File: config.mk
export PLATFORM = ihp-sg13g2
export DESIGN_NAME = serial_comparator_flat
export DESIGN_NICKNAME = d
export VERILOG_FILES = /design/src/rtl/serial_comparator_pkg.sv /design/src/rtl/serial_comparator_if.sv /design/src/rtl/serial_comparator_cell.sv /design/src/rtl/serial_comparator.sv /design/src/flat_wrapper.sv
export SDC_FILE = /design/constraint.sdc
export NUM_CORES = 1
export LEC_CHECK = 0
export BUFFER_PORTS_ARGS = -buffer_cell sg13g2_buf_2
export CAP_MARGIN = 20
export CORE_AREA = 20 20 83 86
export CTS_BUF_LIST = sg13g2_buf_4 sg13g2_buf_8
export CTS_CLUSTER_DIAMETER = 120
export DETAILED_ROUTE_END_ITERATION = 7
export DIE_AREA = 0 0 103 106
export PLACE_DENSITY = 0.53
export SLEW_MARGIN = 40
export SYNTH_ARGS = -nofsm -noshare
export SYNTH_HDL_FRONTEND = slang
export SYNTH_HIERARCHICAL = 1
export SYNTH_SLANG_ARGS = --single-unit
File: constraint.sdc
create_clock -name clk -period 1.3 [get_ports clk]
set_clock_uncertainty 0.2 [all_clocks]
set_input_delay 0.065 -clock clk [delete_from_list [all_inputs] [get_ports clk]]
set_output_delay 0.065 -clock clk [all_outputs]
set_load 0.1 [all_outputs]
File: src/rtl/serial_comparator_pkg.sv
// serial_cmp_pkg: shared definitions for the bit-serial magnitude comparator.
//   - 2-bit result codes driven on sout
//   - FSM state encoding used by serial_comparator
package serial_cmp_pkg;

  // Result codes
  localparam logic [1:0] CMP_NA = 2'b00;  // no result / not available
  localparam logic [1:0] CMP_LT = 2'b01;  // A < B
  localparam logic [1:0] CMP_EQ = 2'b10;  // A == B
  localparam logic [1:0] CMP_GT = 2'b11;  // A > B

  typedef enum logic [1:0] {
    ST_IDLE = 2'd0,
    ST_OP   = 2'd1,
    ST_DONE = 2'd2
  } state_e;

  // Code for one differing bit pair; inv flips the sense (two's-complement
  // sign position, where a set bit means the smaller value).
  function automatic logic [1:0] pair_code(input logic ai, input logic bi,
                                           input logic inv);
    return ((ai & ~bi) ^ inv) ? CMP_GT : CMP_LT;
  endfunction

endpackage

File: src/rtl/serial_comparator_if.sv
// serial_cmp_if: handshake/operand bundle for serial_comparator.
//   master : drives start, bit_vld, ai, bi (and signed_mode when
//            SERIAL_CMP_SIGNED_EN is defined); observes busy, done, sout
//   slave  : the comparator side
// Optional macro: SERIAL_CMP_SIGNED_EN adds signed_mode.
interface serial_cmp_if;
  logic       start;
  logic       bit_vld;
  logic       ai;
  logic       bi;
`ifdef SERIAL_CMP_SIGNED_EN
  logic       signed_mode;
`endif
  logic       busy;
  logic       done;
  logic [1:0] sout;

`ifdef SERIAL_CMP_SIGNED_EN
  modport master (output start, bit_vld, ai, bi, signed_mode,
                  input  busy, done, sout);
  modport slave  (input  start, bit_vld, ai, bi, signed_mode,
                  output busy, done, sout);
`else
  modport master (output start, bit_vld, ai, bi,
                  input  busy, done, sout);
  modport slave  (input  start, bit_vld, ai, bi,
                  output busy, done, sout);
`endif
endinterface

File: src/rtl/serial_comparator_cell.sv
// serial_cmp_cell: combinational per-bit decision update.
//   comp_i/decided_i : running result and "MSB-first result locked" flag
//   ai_i/bi_i        : current bit pair
//   msb_first_i      : bit order (1 = MSB first)
//   is_sign_i        : current pair is the sign position   (SERIAL_CMP_SIGNED_EN)
//   signed_i         : two's-complement compare selected   (SERIAL_CMP_SIGNED_EN)
//   comp_o/decided_o : updated result and lock flag
// Optional macro: SERIAL_CMP_SIGNED_EN adds the sign-position inversion.
module serial_cmp_cell
  import serial_cmp_pkg::*;
(
`ifdef SERIAL_CMP_SIGNED_EN
  input  logic       is_sign_i,
  input  logic       signed_i,
`endif
  input  logic [1:0] comp_i,
  input  logic       decided_i,
  input  logic       ai_i,
  input  logic       bi_i,
  input  logic       msb_first_i,
  output logic [1:0] comp_o,
  output logic       decided_o
);

  logic       diff;
  logic       inv;
  logic [1:0] code;

  always_comb begin
    diff = ai_i ^ bi_i;
`ifdef SERIAL_CMP_SIGNED_EN
    inv  = signed_i & is_sign_i;
`else
    inv  = 1'b0;
`endif
    code      = pair_code(ai_i, bi_i, inv);
    comp_o    = comp_i;
    decided_o = decided_i;
    if (diff) begin
      if (!msb_first_i) begin
        // LSB first: the most significant difference arrives last and wins.
        comp_o = code;
      end else if (!decided_i) begin
        // MSB first: the first difference settles the result.
        comp_o    = code;
        decided_o = 1'b1;
      end
    end
  end

endmodule

File: src/rtl/serial_comparator.sv
// serial_comparator: bit-serial magnitude comparator of two WIDTH-bit operands.
//   clk, rst : clock, asynchronous active-high reset
//   bus      : serial_cmp_if.slave
//     start       begin a compare (sampled in IDLE only)
//     bit_vld     ai/bi hold a valid pair (sampled in OP only)
//     ai, bi      serial operand bits
//     signed_mode two's-complement compare, latched at start (SERIAL_CMP_SIGNED_EN)
//     busy        high in OP and DONE
//     done        one-cycle result strobe
//     sout        result code (00 NA, 01 LT, 10 EQ, 11 GT), registered
// Parameters: WIDTH (2..256), MSB_FIRST (0 = LSB first).
// Optional macro: SERIAL_CMP_SIGNED_EN enables signed compare.
module serial_comparator
  import serial_cmp_pkg::*;
#(
  parameter int WIDTH     = 8,
  parameter bit MSB_FIRST = 1'b0
) (
  input  logic         clk,
  input  logic         rst,
  serial_cmp_if.slave  bus
);

  localparam int CNT_W = $clog2(WIDTH + 1);

  state_e             state_q, state_d;
  logic [CNT_W-1:0]   count_q, count_d;
  logic [1:0]         comp_q, comp_d;
  logic               decided_q, decided_d;
  logic [1:0]         sout_q, sout_d;
`ifdef SERIAL_CMP_SIGNED_EN
  logic               signed_q, signed_d;
`endif

  logic               last_bit;
  logic               is_sign;
  logic [1:0]         cell_comp;
  logic               cell_decided;

  assign last_bit = bus.bit_vld && (count_q == CNT_W'(WIDTH - 1));
  assign is_sign  = MSB_FIRST ? (count_q == '0) : (count_q == CNT_W'(WIDTH - 1));

  serial_cmp_cell u_cell (
`ifdef SERIAL_CMP_SIGNED_EN
    .is_sign_i   (is_sign),
    .signed_i    (signed_q),
`endif
    .comp_i      (comp_q),
    .decided_i   (decided_q),
    .ai_i        (bus.ai),
    .bi_i        (bus.bi),
    .msb_first_i (MSB_FIRST),
    .comp_o      (cell_comp),
    .decided_o   (cell_decided)
  );

`ifndef SERIAL_CMP_SIGNED_EN
  // Sign position only matters for the signed build.
  logic unused_sign;
  assign unused_sign = is_sign;
`endif

  // State register
  always_ff @(posedge clk or posedge rst) begin
    if (rst) state_q <= ST_IDLE;
    else     state_q <= state_d;
  end

  // Next-state logic
  always_comb begin
    state_d = state_q;
    unique case (state_q)
      ST_IDLE: if (bus.start) state_d = ST_OP;
      ST_OP:   if (last_bit)  state_d = ST_DONE;
      ST_DONE: state_d = ST_IDLE;
      default: state_d = ST_IDLE;
    endcase
  end

  // Datapath / output next values
  always_comb begin
    count_d   = count_q;
    comp_d    = comp_q;
    decided_d = decided_q;
    sout_d    = sout_q;
`ifdef SERIAL_CMP_SIGNED_EN
    signed_d  = signed_q;
`endif
    unique case (state_q)
      ST_IDLE: begin
        if (bus.start) begin
          count_d   = '0;
          comp_d    = CMP_EQ;
          decided_d = 1'b0;
          sout_d    = CMP_NA;
`ifdef SERIAL_CMP_SIGNED_EN
          signed_d  = bus.signed_mode;
`endif
        end
      end
      ST_OP: begin
        if (bus.bit_vld) begin
          count_d   = count_q + CNT_W'(1);
          comp_d    = cell_comp;
          decided_d = cell_decided;
          // Load sout with the final result so it is valid during DONE.
          if (last_bit) sout_d = cell_comp;
        end
      end
      default: ;
    endcase
  end

  always_ff @(posedge clk or posedge rst) begin
    if (rst) begin
      count_q   <= '0;
      comp_q    <= CMP_NA;
      decided_q <= 1'b0;
      sout_q    <= CMP_NA;
`ifdef SERIAL_CMP_SIGNED_EN
      signed_q  <= 1'b0;
`endif
    end else begin
      count_q   <= count_d;
      comp_q    <= comp_d;
      decided_q <= decided_d;
      sout_q    <= sout_d;
`ifdef SERIAL_CMP_SIGNED_EN
      signed_q  <= signed_d;
`endif
    end
  end

  assign bus.busy = (state_q != ST_IDLE);
  assign bus.done = (state_q == ST_DONE);
  assign bus.sout = sout_q;

endmodule

File: src/flat_wrapper.sv
// flat-port wrapper written by rule: the top's interface ports become plain ports
module serial_comparator_flat import serial_cmp_pkg::*;
#(
  parameter int WIDTH     = 8,
  parameter bit MSB_FIRST = 1'b0
)
  (clk, rst, bus_start, bus_bit_vld, bus_ai, bus_bi, bus_busy, bus_done, bus_sout);
  serial_cmp_if bus_i ();
  input  logic clk;
  input  logic rst;
  input wire logic [$bits(bus_i.start)-1:0] bus_start;
  input wire logic [$bits(bus_i.bit_vld)-1:0] bus_bit_vld;
  input wire logic [$bits(bus_i.ai)-1:0] bus_ai;
  input wire logic [$bits(bus_i.bi)-1:0] bus_bi;
  output wire logic [$bits(bus_i.busy)-1:0] bus_busy;
  output wire logic [$bits(bus_i.done)-1:0] bus_done;
  output wire logic [$bits(bus_i.sout)-1:0] bus_sout;
  assign bus_i.start = bus_start;
  assign bus_i.bit_vld = bus_bit_vld;
  assign bus_i.ai = bus_ai;
  assign bus_i.bi = bus_bi;
  assign bus_busy = bus_i.busy;
  assign bus_done = bus_i.done;
  assign bus_sout = bus_i.sout;
  serial_comparator #(.WIDTH(WIDTH), .MSB_FIRST(MSB_FIRST)) u_core (.clk(clk), .rst(rst), .bus(bus_i));
endmodule
File: ihp-sg13g2_excerpts/config.mk
# Excerpt of ihp-sg13g2/config.mk
# The design's config.mk overrides what is set with ?=.
export DONT_USE_CELLS += \
sg13g2_lgcp_1 \
sg13g2_sighold \
sg13g2_slgcp_1 \
sg13g2_dfrbp_2
export IO_PLACER_V ?= Metal2
export IO_PLACER_H ?= Metal3
export CORE_MARGIN ?= 17.5
export PLACE_DENSITY ?= 0.65
export MIN_ROUTING_LAYER    ?= Metal2
export MAX_ROUTING_LAYER    ?= Metal5
File: ihp-sg13g2_excerpts/tech.lef
# Excerpt of ihp-sg13g2/lef/sg13g2_tech.lef
LAYER Metal2
  TYPE ROUTING ;
  DIRECTION VERTICAL ;
  PITCH 0.48 ;
  WIDTH 0.20 ;
END Metal2
LAYER Metal3
  TYPE ROUTING ;
  DIRECTION HORIZONTAL ;
  PITCH 0.42 ;
  WIDTH 0.20 ;
END Metal3
LAYER Metal4
  TYPE ROUTING ;
  DIRECTION VERTICAL ;
  PITCH 0.48 ;
  WIDTH 0.20 ;
END Metal4
LAYER Metal5
  TYPE ROUTING ;
  DIRECTION HORIZONTAL ;
  PITCH 0.42 ;
  WIDTH 0.20 ;
END Metal5
# Excerpt of ihp-sg13g2/lef/sg13g2_stdcell.lef
SITE CoreSite
  CLASS CORE ;
  SIZE 0.48 BY 3.78 ;
END CoreSite
File: ihp-sg13g2_excerpts/setRC.tcl
# Excerpt of ihp-sg13g2/setRC.tcl
# Resistance in kohm and capacitance in pF, per um of wire. Final timing uses extracted values instead.
set_layer_rc -layer Metal2 -resistance 2.53519E-03 -capacitance 1.69121E-04
set_layer_rc -layer Metal3 -resistance 1.54329E-03 -capacitance 1.82832E-04
set_layer_rc -layer Metal4 -resistance 6.31424E-04 -capacitance 1.66454E-04
set_layer_rc -layer Metal5 -resistance 6.84051E-04 -capacitance 8.57431E-05
set_wire_rc -signal -resistance 2.07259E-03 -capacitance 1.73072E-04
set_wire_rc -clock -resistance 2.48603E-03 -capacitance 1.44812E-04
File: ihp-sg13g2_excerpts/cells.lib
/* Excerpt of the cell library that the flow read, with its values unchanged. Cells: for some kinds
   of gate, the type with the most total area after synthesis of the first run. Some cells of the
   worst setup path after synthesis of the first run are included. Delay tables are given for some
   arcs of that path, cut to the rows and columns near its slews and loads. Everything else is left
   out. */
/* ihp-sg13g2/lib/sg13g2_stdcell_typ_1p20V_25C.lib */
library (sg13g2_stdcell_typ_1p20V_25C) {
  delay_model : table_lookup;
  capacitive_load_unit (1,pf);
  leakage_power_unit : "1pW";
  time_unit : "1ns";
  voltage_unit : "1V";
  input_threshold_pct_fall : 50;
  input_threshold_pct_rise : 50;
  nom_temperature : 25;
  nom_voltage : 1.2;
  output_threshold_pct_fall : 50;
  output_threshold_pct_rise : 50;
  slew_lower_threshold_pct_fall : 20;
  slew_lower_threshold_pct_rise : 20;
  slew_upper_threshold_pct_fall : 80;
  slew_upper_threshold_pct_rise : 80;
  operating_conditions (sg13g2_stdcell_typ_1p20V_25C) {
    process : 1;
    temperature : 25;
    voltage : 1.2;
  }
  lu_table_template (TIMING_DELAY_7x7ds1) {
    variable_1 : input_net_transition;
    variable_2 : total_output_net_capacitance;
  }
  cell (sg13g2_a21o_1) {
    area : 12.7008;
    cell_leakage_power : 158.296;
    pin (X) {
      direction : "output";
      function : "((A1*A2)+B1)";
    }
    pin (A1) {
      direction : "input";
      capacitance : 0.00271758;
    }
    pin (A2) {
      direction : "input";
      capacitance : 0.00280734;
    }
    pin (B1) {
      direction : "input";
      capacitance : 0.00263163;
    }
  }
  cell (sg13g2_dfrbpq_1) {
    area : 48.9888;
    cell_leakage_power : 510.516;
    pin (Q) {
      direction : "output";
      function : "IQ";
      timing () {
        related_pin : "CLK";
        timing_sense : non_unate;
        timing_type : rising_edge;
        cell_rise (TIMING_DELAY_7x7ds1) {
          index_1 ("0.0186, 0.0966");
          index_2 ("0.001, 0.0234, 0.039");
          values ( \
            "0.156312, 0.221556, 0.264872", \
            "0.193883, 0.259702, 0.303134" \
          );
        }
      }
    }
    pin (CLK) {
      direction : "input";
      capacitance : 0.00276968;
    }
    pin (D) {
      direction : "input";
      capacitance : 0.00141962;
    }
    pin (RESET_B) {
      direction : "input";
      capacitance : 0.00508666;
    }
    ff (IQ,IQN) {
      clear : "RESET_B'";
      clocked_on : "CLK";
      next_state : "D";
    }
  }
  cell (sg13g2_nand2_1) {
    area : 7.2576;
    cell_leakage_power : 81.2456;
    pin (Y) {
      direction : "output";
      function : "!(A*B)";
    }
    pin (A) {
      direction : "input";
      capacitance : 0.00288593;
    }
    pin (B) {
      direction : "input";
      capacitance : 0.00297812;
    }
  }
  cell (sg13g2_nor2b_1) {
    area : 9.072;
    pin (Y) {
      direction : "output";
      function : "!(A+!B_N)";
      timing () {
        related_pin : "B_N";
        timing_sense : positive_unate;
        timing_type : combinational;
        cell_rise (TIMING_DELAY_7x7ds1) {
          index_1 ("0.0186, 0.0966, 0.174");
          index_2 ("0.0648, 0.108");
          values ( \
            "0.441362, 0.689935", \
            "0.475574, 0.724119", \
            "0.49739, 0.746092" \
          );
        }
      }
    }
    pin (A) {
      direction : "input";
      capacitance : 0.00292348;
    }
    pin (B_N) {
      direction : "input";
      capacitance : 0.00226593;
    }
  }
  cell (sg13g2_o21ai_1) {
    area : 9.072;
    cell_leakage_power : 126.64;
    pin (Y) {
      direction : "output";
      function : "!((A1+A2)*B1)";
    }
    pin (A1) {
      direction : "input";
      capacitance : 0.00337155;
    }
    pin (A2) {
      direction : "input";
      capacitance : 0.0033406;
    }
    pin (B1) {
      direction : "input";
      capacitance : 0.00320963;
    }
  }
}
# == Word-level counts from Yosys, hierarchy flattened ==
# Cells that the tools add are included.
# word_totals
inputBits,6
elab_cells,36
regBits,10
out_inout_bits,4
# classes
muxes,15
reduce_logical,7
addsub,1
n_eq_ne,6
n_bitwise,3
# ops
cell,n
2-to-1 mux 2 bit,9
case mux 2 bit (2 select lines),3
2-to-1 mux 4 bit,2
case mux 4 bit (2 select lines),1
adder 4 x 1 -> 4 bit (second input constant),1
== test 4 x 3 -> 1 bit (second input constant),1
inequality test 2 bit (second input constant),2
AND reduction 4 bit,1
nonzero test 2 bit,2
AND reduction 3 bit,1
== test 2 x 1 -> 1 bit (second input constant),1
== test 2 bit (second input constant),1
zero test 2 bit,1
inequality test 2 x 1 -> 1 bit (second input constant),1
AND reduction 2 bit,1
AND 1 bit,1
logical AND 1 bit,1
inverter 1 bit,1
bitwise XOR 1 bit,1

# == Logic depth before layout (Yosys ltp) ==
# Gate-level depths: netlist of the first run.
# logic_depth
depth_word,7
mapped_depth,5
mapped_depth_nobuf,5

# == By module ==
# Netlist of the first run, hierarchy kept.
# modules_own_cells
module,seq_area_each_um2,area_each_um2,cells_each,instances
serial_comparator,538.9,961.5,57,1
serial_cmp_cell,0.0,96.2,9,1

# == Worst setup path after synthesis of the first run ==
# No wires, ideal clock.
# synth_path
path_type,flip-flop to output port
from,reg u_core.state_q[1]
to,out bus_done
path_stages_with_launch,2
required_time_ns,1.035
t_arrival_ns,0.873
path_slack_ns,0.162
n_path_buf,0
path_cell_list,dfrbpq_1 nor2b_1
# synth_between
elab_chain_cells,1
# synth_rtl
item,line_no,source
from (decl),serial_comparator.sv:26,"state_e state_q, state_d;"
from (signal assigned),serial_comparator.sv:66,else state_q <= state_d;
== test 2 bit,serial_comparator.sv:135,assign bus.done = (state_q == ST_DONE);
to (decl),flat_wrapper.sv:16,output wire logic [$bits(bus_i.done)-1:0] bus_done;
# No other way between the ends.

# == Final worst setup path of the first run ==
# layout_path
from,in bus_start
to,reg u_core.count_q[2]
# layout_between
elab_chain_cells,2
# layout_rtl
item,line_no,source
from (decl),flat_wrapper.sv:11,input wire logic [$bits(bus_i.start)-1:0] bus_start;
inequality test 2 bit (no line),-,
AND reduction 3 bit (no line),-,
to (signal assigned),serial_comparator.sv:124,count_q <= count_d;
to (decl),serial_comparator.sv:27,"logic [CNT_W-1:0] count_q, count_d;"
# No other way between the ends.
# A chain may end at the register's enable or synchronous reset.

# == Cells and area after synthesis of the first run, for the excerpt's cell types ==
# synth_cells_by_type
cell,n,total_area_um2
dfrbpq_1,11,538.9
a21o_1,6,76.2
o21ai_1,6,54.4
nand2_1,7,50.8
nor2b_1,2,18.1
other types (16),34,319.2
all cells,66,1057.7

# == Slew, load and delay along the worst setup path after synthesis of the first run ==
# No wires, ideal clock.
# synth_launch
path_type,flip-flop to output port
launch_clock_arrival_ns,0.0000
# synth_path_arcs
cell,arc,edge_in_out,input_slew_ns,output_load_pF,cell_delay_ns
dfrbpq_1,CLK->Q,rise->rise,0.0000,0.0190,0.1997
nor2b_1,B_N->Y,rise->rise,0.0863,0.1000,0.6736
# synth_capture
t_arrival_ns,0.8733
required_time_ns,1.0350
path_slack_ns,0.1617

==> results of run 1 <==
cell usage after synthesis:
| library cell | number |
|---|---|
| nand3_1 | 2 |
| buf_4 | 2 |
| a21o_1 | 6 |
| a21oi_1 | 3 |
| dfrbpq_1 | 11 |
| nand2_1 | 7 |
| xor2_1 | 1 |
| nor2b_1 | 2 |
| a22oi_1 | 3 |
| nor2b_2 | 1 |
| nand3b_1 | 2 |
| nor2_1 | 4 |
| or3_1 | 1 |
| nor3_1 | 1 |
| nand2b_1 | 1 |
| and2_2 | 1 |
| inv_1 | 8 |
| o21ai_1 | 6 |
| and2_1 | 1 |
| a221oi_1 | 2 |
| tielo | 1 |
metrics by stage:
stage                     instance area (um^2)  util [%]  hold slack [ns]
final                                     1230      32.5           0.0306
after detailed placement                  1150      30.4           0.0285
after floorplan                           1070         -          -0.0531
after CTS                                 1230      32.5           0.0329
after global placement                    1150      30.4           0.0231
after global routing                      1230      32.5           0.0664
layout by cell type, fill, tap and decap left out, drive strengths merged:
cell / netlist / layout
a21o: 6 / 6
a21oi: 3 / 3
a221oi: 2 / 2
a22oi: 3 / 3
and2: 2 / 2
buf: 2 / 15
dfrbpq: 11 / 11
dlygate4sd3: 0 / 2
inv: 8 / 9
nand2: 7 / 7
nand2b: 1 / 1
nand3: 2 / 2
nand3b: 2 / 2
nor2: 4 / 4
nor2b: 3 / 3
nor3: 1 / 1
o21ai: 6 / 6
or3: 1 / 1
tielo: 1 / 3
xor2: 1 / 1
cell families after synthesis:
logic type	Yosys count	share of synthesized area, %
buffers and inverters	10	6.86
xor gates and xnor gates	1	1.37
DFF	11	50.9
and+or+nand+nor	23	19.4
AOI/OAI and AO/OA	20	20.7
other	1	0.686
layout make-up:
type	instances	area [um^2]
fill	255	2550
inverter	8	43.5
multi-input combinational	44	439
sequential	11	539
clock inverter	1	5.44
clock buffer	3	43.5
timing repair buffer	14	136
tie	3	21.8
metal layers:
metal	vias to the layer above	GRT usage, %	share of wire [%]
Metal1	266	-	-
Metal5	-	0	0
Metal2	214	6.80	55
Metal4	0	0	1.6
Metal3	4	3.69	44
registers in the layout, summed over array words and instances (netlist names):
register and cells:
u_core/count_q 4, u_core/decided_q 1, u_core/bus.sout 2, u_core/state_q 2
u_core/comp_q 2
path summary, 6_finish.rpt:
check	start	endpoint	slack (ns)	depth (start not counted)
setup reg to reg	u_core/count_q[0]	u_core/state_q[0]	0.16	5
min in group asynchronous	rst	u_core/count_q[3]	0.07	2
hold reg to reg	u_core/count_q[3]	u_core/count_q[3]	0.10	2
hold / removal	bus_ai	u_core/comp_q[1]	0.03	5
max in group asynchronous	rst	u_core/comp_q[1]	0.65	3
setup / recovery	bus_start	u_core/count_q[2]	0.11	7
worst max-delay path: stages:
cell and delay (ns):
dlygate4sd3_1 0.35, buf_2 0.08, nand2b_1 0.07, a21o_1 0.18, buf_1 0.13, o21ai_1 0.11, o21ai_1 0.05
report_power, final:
part	internal, W	total (W)	switching (W)
Sequential	0.000639	0.000704	0.0000653
Combinational	0.000136	0.000400	0.000263
Clock	0.0000871	0.000158	0.0000707
Total	0.000862	0.00126	0.000399
what timing repair did:
item,CTS,global route
hold buffers,2,0
hold endpoints to repair,5,0
setup buffers,0,0
gates resized for setup,0,0
==> impl_metrics.ini, run 1 <==
[clock_tree]
cts_tree = built
cts_max_path_buffers = 2
clockRootBuffer = buf_4
clk_latency_ns = 0.17
htree_levels = 1
clkSlewWorstSetupHoldPaths_ns = 0.04
clock_sinks = 11
cts_made_buffers = 3

[layout]
finalNetCount = 91
antennaDiodeCount = 0
layout_cell_share_with_drive_strength_beyond_1_pct = 16.7
area.growth.synth_to_final_pct = 16.1
finalNonFillerCells = 84

[global_route]
antenna_found_initial = 0
globalRouteOverflowTotal = 0
total_routing_usage_reported_by_global_routing_pct = 2.50
via_count_of_the_first_global_routing_pass = 509
first_pass_grt_wire_length_um = 3000
grt_start_max_net_pins = 9

[logic_synthesis]
netlist_area_pre_place_um2 = 1060
ys_seq_area_share_pct = 50.9
synthesized_area_divided_by_synthesized_cell_count_um2 = 16.0
synthesis.instances = 66
synth_top_cell_by_area = dfrbpq_1
yosys.area.top_type_share_pct = 50.9
synth-seq-cells = 11
synthTopCellsByArea = dfrbpq_1 51%, a21o_1 7.2%, o21ai_1 5.1%
synth.distinct_cells = 21
yosysWarnings = 5

[power_and_ir_drop]
leakage_nw = 164
power_per_cell_area_nw_per_um2 = 1030
power_w = 0.00126
ir_worst_vdd_mv = 3.11

[timing]
final.period_utilization_pct = 91.2
setup_viol = 0
report.final.hold_viol_count = 0
grt_setup_unrepaired = false
slew_limit_headroom_pct = 91.4
post-route-min-period_ns = 1.19
finalSetupTns_ns = 0
worst_slew_pin_slew_ns = 0.215
fanout_violations = 0
timing.fmax_ghz = 0.843
maxSlewViolCount = 0
post-route-worst-setup-slack_ns = 0.114

[die]
rows = 16
die-area_um2 = 10900
coreArea_um2 = 3770
die_width_um = 103
initial_utilization_pct = 28.0
well_tap_count = 0
die_height_um = 106
pin_count = 10

[routing]
detail_route.first_pass.iterations = 4
antenna_violating_nets_post_route = 0
metal3RoutedLength_um = 729
dr_wl_metal4_um = 26
postRouteWirelength_um = 1670
drt-metal2-wl_um = 914
dr_total_vias = 484
drt-wirelength-per-cell_um = 19.9
drtIter0Drc = 13
drcViolationCount = 0
vias_per_cell = 5.76

[worst_setup_path]
critical_path.max_fanout = 6
critical_path_start_end_classification = input pin to flop
cp_data_arrival_time_ns = 1.04
cp.required_ns = 1.15
crit_path_start_kind = input pin
crit_path_end_kind = flop

[worst_hold_path]
hold_path.class = input pin to flop

[placement]
preCtsSetupSlack_ns = 0.176
post-dp-hpwl_um = 1330
place_congestion = 0.474
port_buffers = 9
cell_total_after_placement = 78

[run_status]
run_status = complete, no violations

[job]
cap_violations = 0
No activity file was read; power rests on OpenSTA's default activity.
==> run 2: changes to the inputs <==
==> constraint.sdc (replaced) <==
create_clock -name clk -period 1.3 [get_ports clk]
set_clock_uncertainty 0.2 [all_clocks]
set_input_delay 0.195 -clock clk [delete_from_list [all_inputs] [get_ports clk]]
set_output_delay 0.195 -clock clk [all_outputs]
set_load 0.1 [all_outputs]
==> run 2 against run 1 <==
Compared with the run above:
- clock-buffer cell count unchanged
- critical path depth decreased by 5
- non-clock buffer count decreased by 1
- critical endpoint is now bus_done
- largest power group unchanged
==> impl_metrics.ini, run 2 (same netlist as run 1, synthesis figures left out) <==
[routing]
postRouteWirelength_um = 1690
dr_total_vias = 461
dr_wl_metal4_um = 32
antenna_violating_nets_post_route = 0
drtIter0Drc = 37
drt-wirelength-per-cell_um = 20.3
metal3RoutedLength_um = 683
vias_per_cell = 5.55
drcViolationCount = 0
detail_route.first_pass.iterations = 4
drt-metal2-wl_um = 972

[placement]
place_congestion = 0.475
post-dp-hpwl_um = 1360
port_buffers = 9

[worst_setup_path]
critical_path_start_end_classification = flop to primary output
timing.critical_path.slowest_stage_cell = dfrbpq_1
slowest_delay_ns = 0.24
crit_path_end_kind = primary output
critical_path.cell_chain = nor2b_1, buf_2
critical_path.max_fanout = 6
critical-path-top-delay-family = flip-flops
cp_data_arrival_time_ns = 0.76
crit_path_start_kind = flop
cp_num_buf_inv = 1
cp.required_ns = 0.90

[timing]
grt_setup_unrepaired = false
final.period_utilization_pct = 88.9
maxSlewViolCount = 0
post-route-min-period_ns = 1.16
setup_viol = 0
fanout_violations = 0
finalSetupTns_ns = 0
worst_slew_pin_slew_ns = 0.219
timing.fmax_ghz = 0.865
report.final.hold_viol_count = 0
slew_limit_headroom_pct = 91.3

[global_route]
globalRouteOverflowTotal = 0
total_routing_usage_reported_by_global_routing_pct = 2.36
via_count_of_the_first_global_routing_pass = 455
first_pass_grt_wire_length_um = 2760
antenna_found_initial = 0
grt_start_max_net_pins = 9

[job]
cap_violations = 0

[power_and_ir_drop]
power_switching_w = 0.000395
netSwitchingFraction_pct = 31.5
power_frac_clock_pct = 12.6
power_report.internal_total_w = 0.000861
ir_worst_vdd_mv = 4.56
combPwrFrac_pct = 31.5
power_per_cell_area_nw_per_um2 = 1030
seq_power_share_pct = 55.9
power_w = 0.00126
leakage_nw = 163

[layout]
mostFrequentLayoutCell = dfrbpq_1
layout.core_utilization_pct = 32.2
area.growth.synth_to_final_pct = 14.8
largest_register_ff_count = 4
layout_cell_share_with_drive_strength_beyond_1_pct = 18.1
finalNetCount = 90
registers.top_by_ff_count = u_core/count_q
mostFrequentLayoutCells = 11 x dfrbpq_1, 10 x buf_2, 9 x inv_1
antennaDiodeCount = 0

[worst_hold_path]
hold_path.class = input pin to flop

[die]
die_height_um = 106
die-area_um2 = 10900
rows = 16
initial_utilization_pct = 28.0
die_width_um = 103
well_tap_count = 0
pin_count = 10
coreArea_um2 = 3770

[clock_tree]
cts_made_buffers = 3
clock_sinks = 11
cts.repair_timing.setup_buffer_count = 0
cts_tree = built
cts_max_path_buffers = 2
clockRootBuffer = buf_4
clkSlewWorstSetupHoldPaths_ns = 0.04
clk_latency_ns = 0.17
post_cts_resized = 0
htree_levels = 1

[run_status]
run_status = complete, no violations
run 2: repair_timing:
action	CTS	global route
hold buffers	1	0
endpoints found under the hold margin	1	0
setup endpoints to repair	0	0
run 2: power groups by stage:
stage / clock (W) / combinational, W / sequential [W]
floorplan: 0 / 0.000250 / 0.000775
global placement: 0 / 0.000397 / 0.000705
detailed placement: 0 / 0.000396 / 0.000709
CTS: 0.000163 / 0.000401 / 0.000704
global route: 0.000182 / 0.000436 / 0.000714
finish: 0.000159 / 0.000395 / 0.000702
run 2: layout make-up:
type	count	area [um^2]
Clock inverter	1	5.44
Clock buffer	3	43.5
Multi-Input combinational cell	44	439
Tie cell	3	21.8
Fill cell	262	2560
Sequential cell	11	539
Timing Repair Buffer	13	122
Inverter	8	43.5
run 2: metal layers:
metal	share of wire, %	track usage, %
Metal2	58	6.57
Metal3	40	3.36
Metal4	1.9	0
Metal5	0	0
run 2: final timing paths:
| check | startpoint | endpoint | slack, ns | cells after the start |
|---|---|---|---|---|
| setup / recovery | u_core/state_q[1] | bus_done | 0.14 | 2 |
| hold / removal | bus_start | u_core/state_q[0] | 0.03 | 3 |
| setup reg to reg | u_core/state_q[0] | u_core/count_q[0] | 0.16 | 5 |
| hold reg to reg | u_core/count_q[3] | u_core/count_q[3] | 0.10 | 2 |
| max in group asynchronous | rst | u_core/comp_q[1] | 0.55 | 3 |
| min in group asynchronous | rst | u_core/state_q[1] | 0.21 | 2 |
run 2: worst min-delay path: cells and delay by family:
kind | cells | cell delay (ns)
and+or+nand+nor | 1 | 0.05
buffers and inverters | 1 | 0.06
AOI/OAI and AO/OA | 1 | 0.06
run 2: metrics by stage:
step	instances	instance area (um^2)	hold slack (ns)	worst slack (ns)
finish	83	1210	0.0293	0.144
global route	83	1210	0.0366	0.0440
CTS	83	1210	0.0289	0.141
detailed placement	78	1150	0.0823	0.149
global placement	78	1150	0.0832	0.149
floorplan	68	1070	0.0646	0.0317
==> run 3: changes to the inputs <==
Settings changed: BUFFER_PORTS_ARGS -buffer_cell sg13g2_buf_2 to unset, DONT_BUFFER_PORTS set to 1, PLACE_DENSITY 0.53 to 0.5, REMOVE_ABC_BUFFERS set to 1.
==> run 3 against run 2 <==
Compared with the run above:
- non-clock buffer count shrank 6
- sequential share of layout area grew 2.0 points
- worst hold slack lost 0.025 ns
- clock power grew 3%
- setup slack lost 0.10 ns
- sequential power is essentially flat
- largest power group unchanged
- first-iteration DRC count shrank 86%
- core utilization shrank 1.4 points
- wire length shrank 1.4%
==> impl_metrics.ini, run 3 (same netlist as run 1, synthesis figures left out) <==
[placement]
post-dp-hpwl_um = 1280
place_congestion = 0.501
port_buffers = 0

[global_route]
antenna_found_initial = 0
first_pass_grt_wire_length_um = 2870
globalRouteOverflowTotal = 0
total_routing_usage_reported_by_global_routing_pct = 2.50
grt_start_max_net_pins = 9
via_count_of_the_first_global_routing_pass = 464

[timing]
final.period_utilization_pct = 96.8
finalSetupTns_ns = 0
report.final.hold_viol_count = 0
slew_limit_headroom_pct = 90.2
setup_viol = 0
timing.fmax_ghz = 0.794
maxSlewViolCount = 0
grt_setup_unrepaired = false
worst_slew_pin_slew_ns = 0.245
post-route-min-period_ns = 1.26
fanout_violations = 0

[power_and_ir_drop]
ir_worst_vdd_mv = 3.27
power_switching_w = 0.000394
power_frac_clock_pct = 13.0
leakage_nw = 165
combPwrFrac_pct = 31.0
power_report.internal_total_w = 0.000856
netSwitchingFraction_pct = 31.5
power_per_cell_area_nw_per_um2 = 1080
seq_power_share_pct = 56.0

[layout]
mostFrequentLayoutCell = dfrbpq_1
area.growth.synth_to_final_pct = 9.78
antennaDiodeCount = 0
largest_register_ff_count = 4
layout_cell_share_with_drive_strength_beyond_1_pct = 13.0
fillerInstances = 258
mostFrequentLayoutCells = 11 x dfrbpq_1, 9 x inv_1, 7 x nand2_1
registers.top_by_ff_count = u_core/count_q
finalNetCount = 84
layout.core_utilization_pct = 30.8

[worst_setup_path]
timing.critical_path.slowest_stage_cell = dlygate4sd3_1
reg2reg_depth = 4
slowest_delay_ns = 0.37
worstReg2RegEnd = u_core/bus.sout[1]
cp_num_buf_inv = 2
worst_r2r_startpoint = u_core/count_q[0]
critical-path-top-delay-family = buffers and inverters
path_common_cell = o21ai_1
critical_path.max_fanout = 8
cp_data_arrival_time_ns = 1.11
crit_path_start_kind = input pin
worst-r2r-setup-slack_ns = 0.13
cp.required_ns = 1.15
critical_path.cell_chain = dlygate4sd3_1, nand2b_1, a21o_1, buf_1, o21ai_1, o21ai_1
critical_path_start_end_classification = input pin to flop
crit_path_end_kind = flop
crit_cells = 6

[worst_hold_path]
hold_path.class = input pin to flop
min_path_cells = 2
whs_endpoint = u_core/state_q[1]
hold_path.startpoint = bus_bit_vld

[die]
rows = 16
die_height_um = 106
die-area_um2 = 10900
initial_utilization_pct = 28.0
die_width_um = 103
well_tap_count = 0
pin_count = 10
coreArea_um2 = 3770

[clock_tree]
clock_sinks = 11
post_cts_resized = 0
cts_made_buffers = 3
clockRootBuffer = buf_4
clkSlewWorstSetupHoldPaths_ns = 0.05
htree_levels = 1
cts_max_path_buffers = 2
cts_tree = built
clk_latency_ns = 0.17

[routing]
detail_route.first_pass.iterations = 3
antenna_violating_nets_post_route = 0
vias_per_cell = 6.01
dr_total_vias = 463
drtIter0Drc = 5
drt-wirelength-per-cell_um = 21.6
postRouteWirelength_um = 1660
drcViolationCount = 0

[job]
cap_violations = 0

[run_status]
run_status = complete, no violations
[run 3: routing by layer]
| metal | vias to the layer above | share of wire, % | wire length [um] | global-route usage [%] |
|---|---|---|---|---|
| Metal5 | - | 0 | 0 | 0 |
| Metal4 | 0 | 0 | 0 | 0 |
| Metal3 | 0 | 49 | 813 | 4.41 |
| Metal2 | 209 | 51 | 851 | 5.79 |
| Metal1 | 254 | - | - | - |
[run 3: worst max-delay path by stage]
stage / start / to / slack, ns
2_1_floorplan: u_core/state_q[1] / bus_done / 0.03
3_5_place_dp: u_core/count_q[0] / u_core/bus.sout[1] / 0.13
4_1_cts: bus_start / u_core/count_q[2] / 0.04
3_3_place_gp: u_core/count_q[0] / u_core/bus.sout[1] / 0.15
6_report: bus_start / u_core/count_q[2] / 0.04
5_1_grt: bus_start / u_core/count_q[2] / 0.006
[run 3: power by group through the flow]
| stage | logic, W | clock network [W] | registers (W) |
|---|---|---|---|
| 2_1_floorplan | 0.000234 | 0 | 0.000775 |
| 3_3_place_gp | 0.000386 | 0 | 0.000705 |
| 3_5_place_dp | 0.000386 | 0 | 0.000709 |
| 4_1_cts | 0.000390 | 0.000172 | 0.000702 |
| 5_1_grt | 0.000433 | 0.000187 | 0.000714 |
| 6_report | 0.000387 | 0.000163 | 0.000700 |
[run 3: metrics by stage]
stage	instance area [um^2]	std cells	hold slack, ns	total power (W)	setup WS, ns
CTS	1160	77	0.00255	0.00126	0.0379
global route	1160	77	0.0258	0.00133	0.00563
global placement	1100	72	0.0837	0.00109	0.150
detailed placement	1100	72	0.0829	0.00110	0.130
floorplan	1040	66	0.0646	0.00101	0.0317
finish	1160	77	0.00390	0.00125	0.0412
[run 3: timing repair]
item | 4_1_cts | 5_1_grt
endpoints found under the hold margin | 2 | 0
setup buffers | 0 | 0
hold buffers | 1 | 0
[run 3: cell type report]
type / count / area [um^2] / area share (%)
sequential: 11 / 539 / 46.4
multi-input combinational: 44 / 439 / 37.8
timing repair buffer: 7 / 68.9 / 5.94
clock buffer: 3 / 43.5 / 3.75
inverter: 8 / 43.5 / 3.75
tie: 3 / 21.8 / 1.87
clock inverter: 1 / 5.44 / 0.469
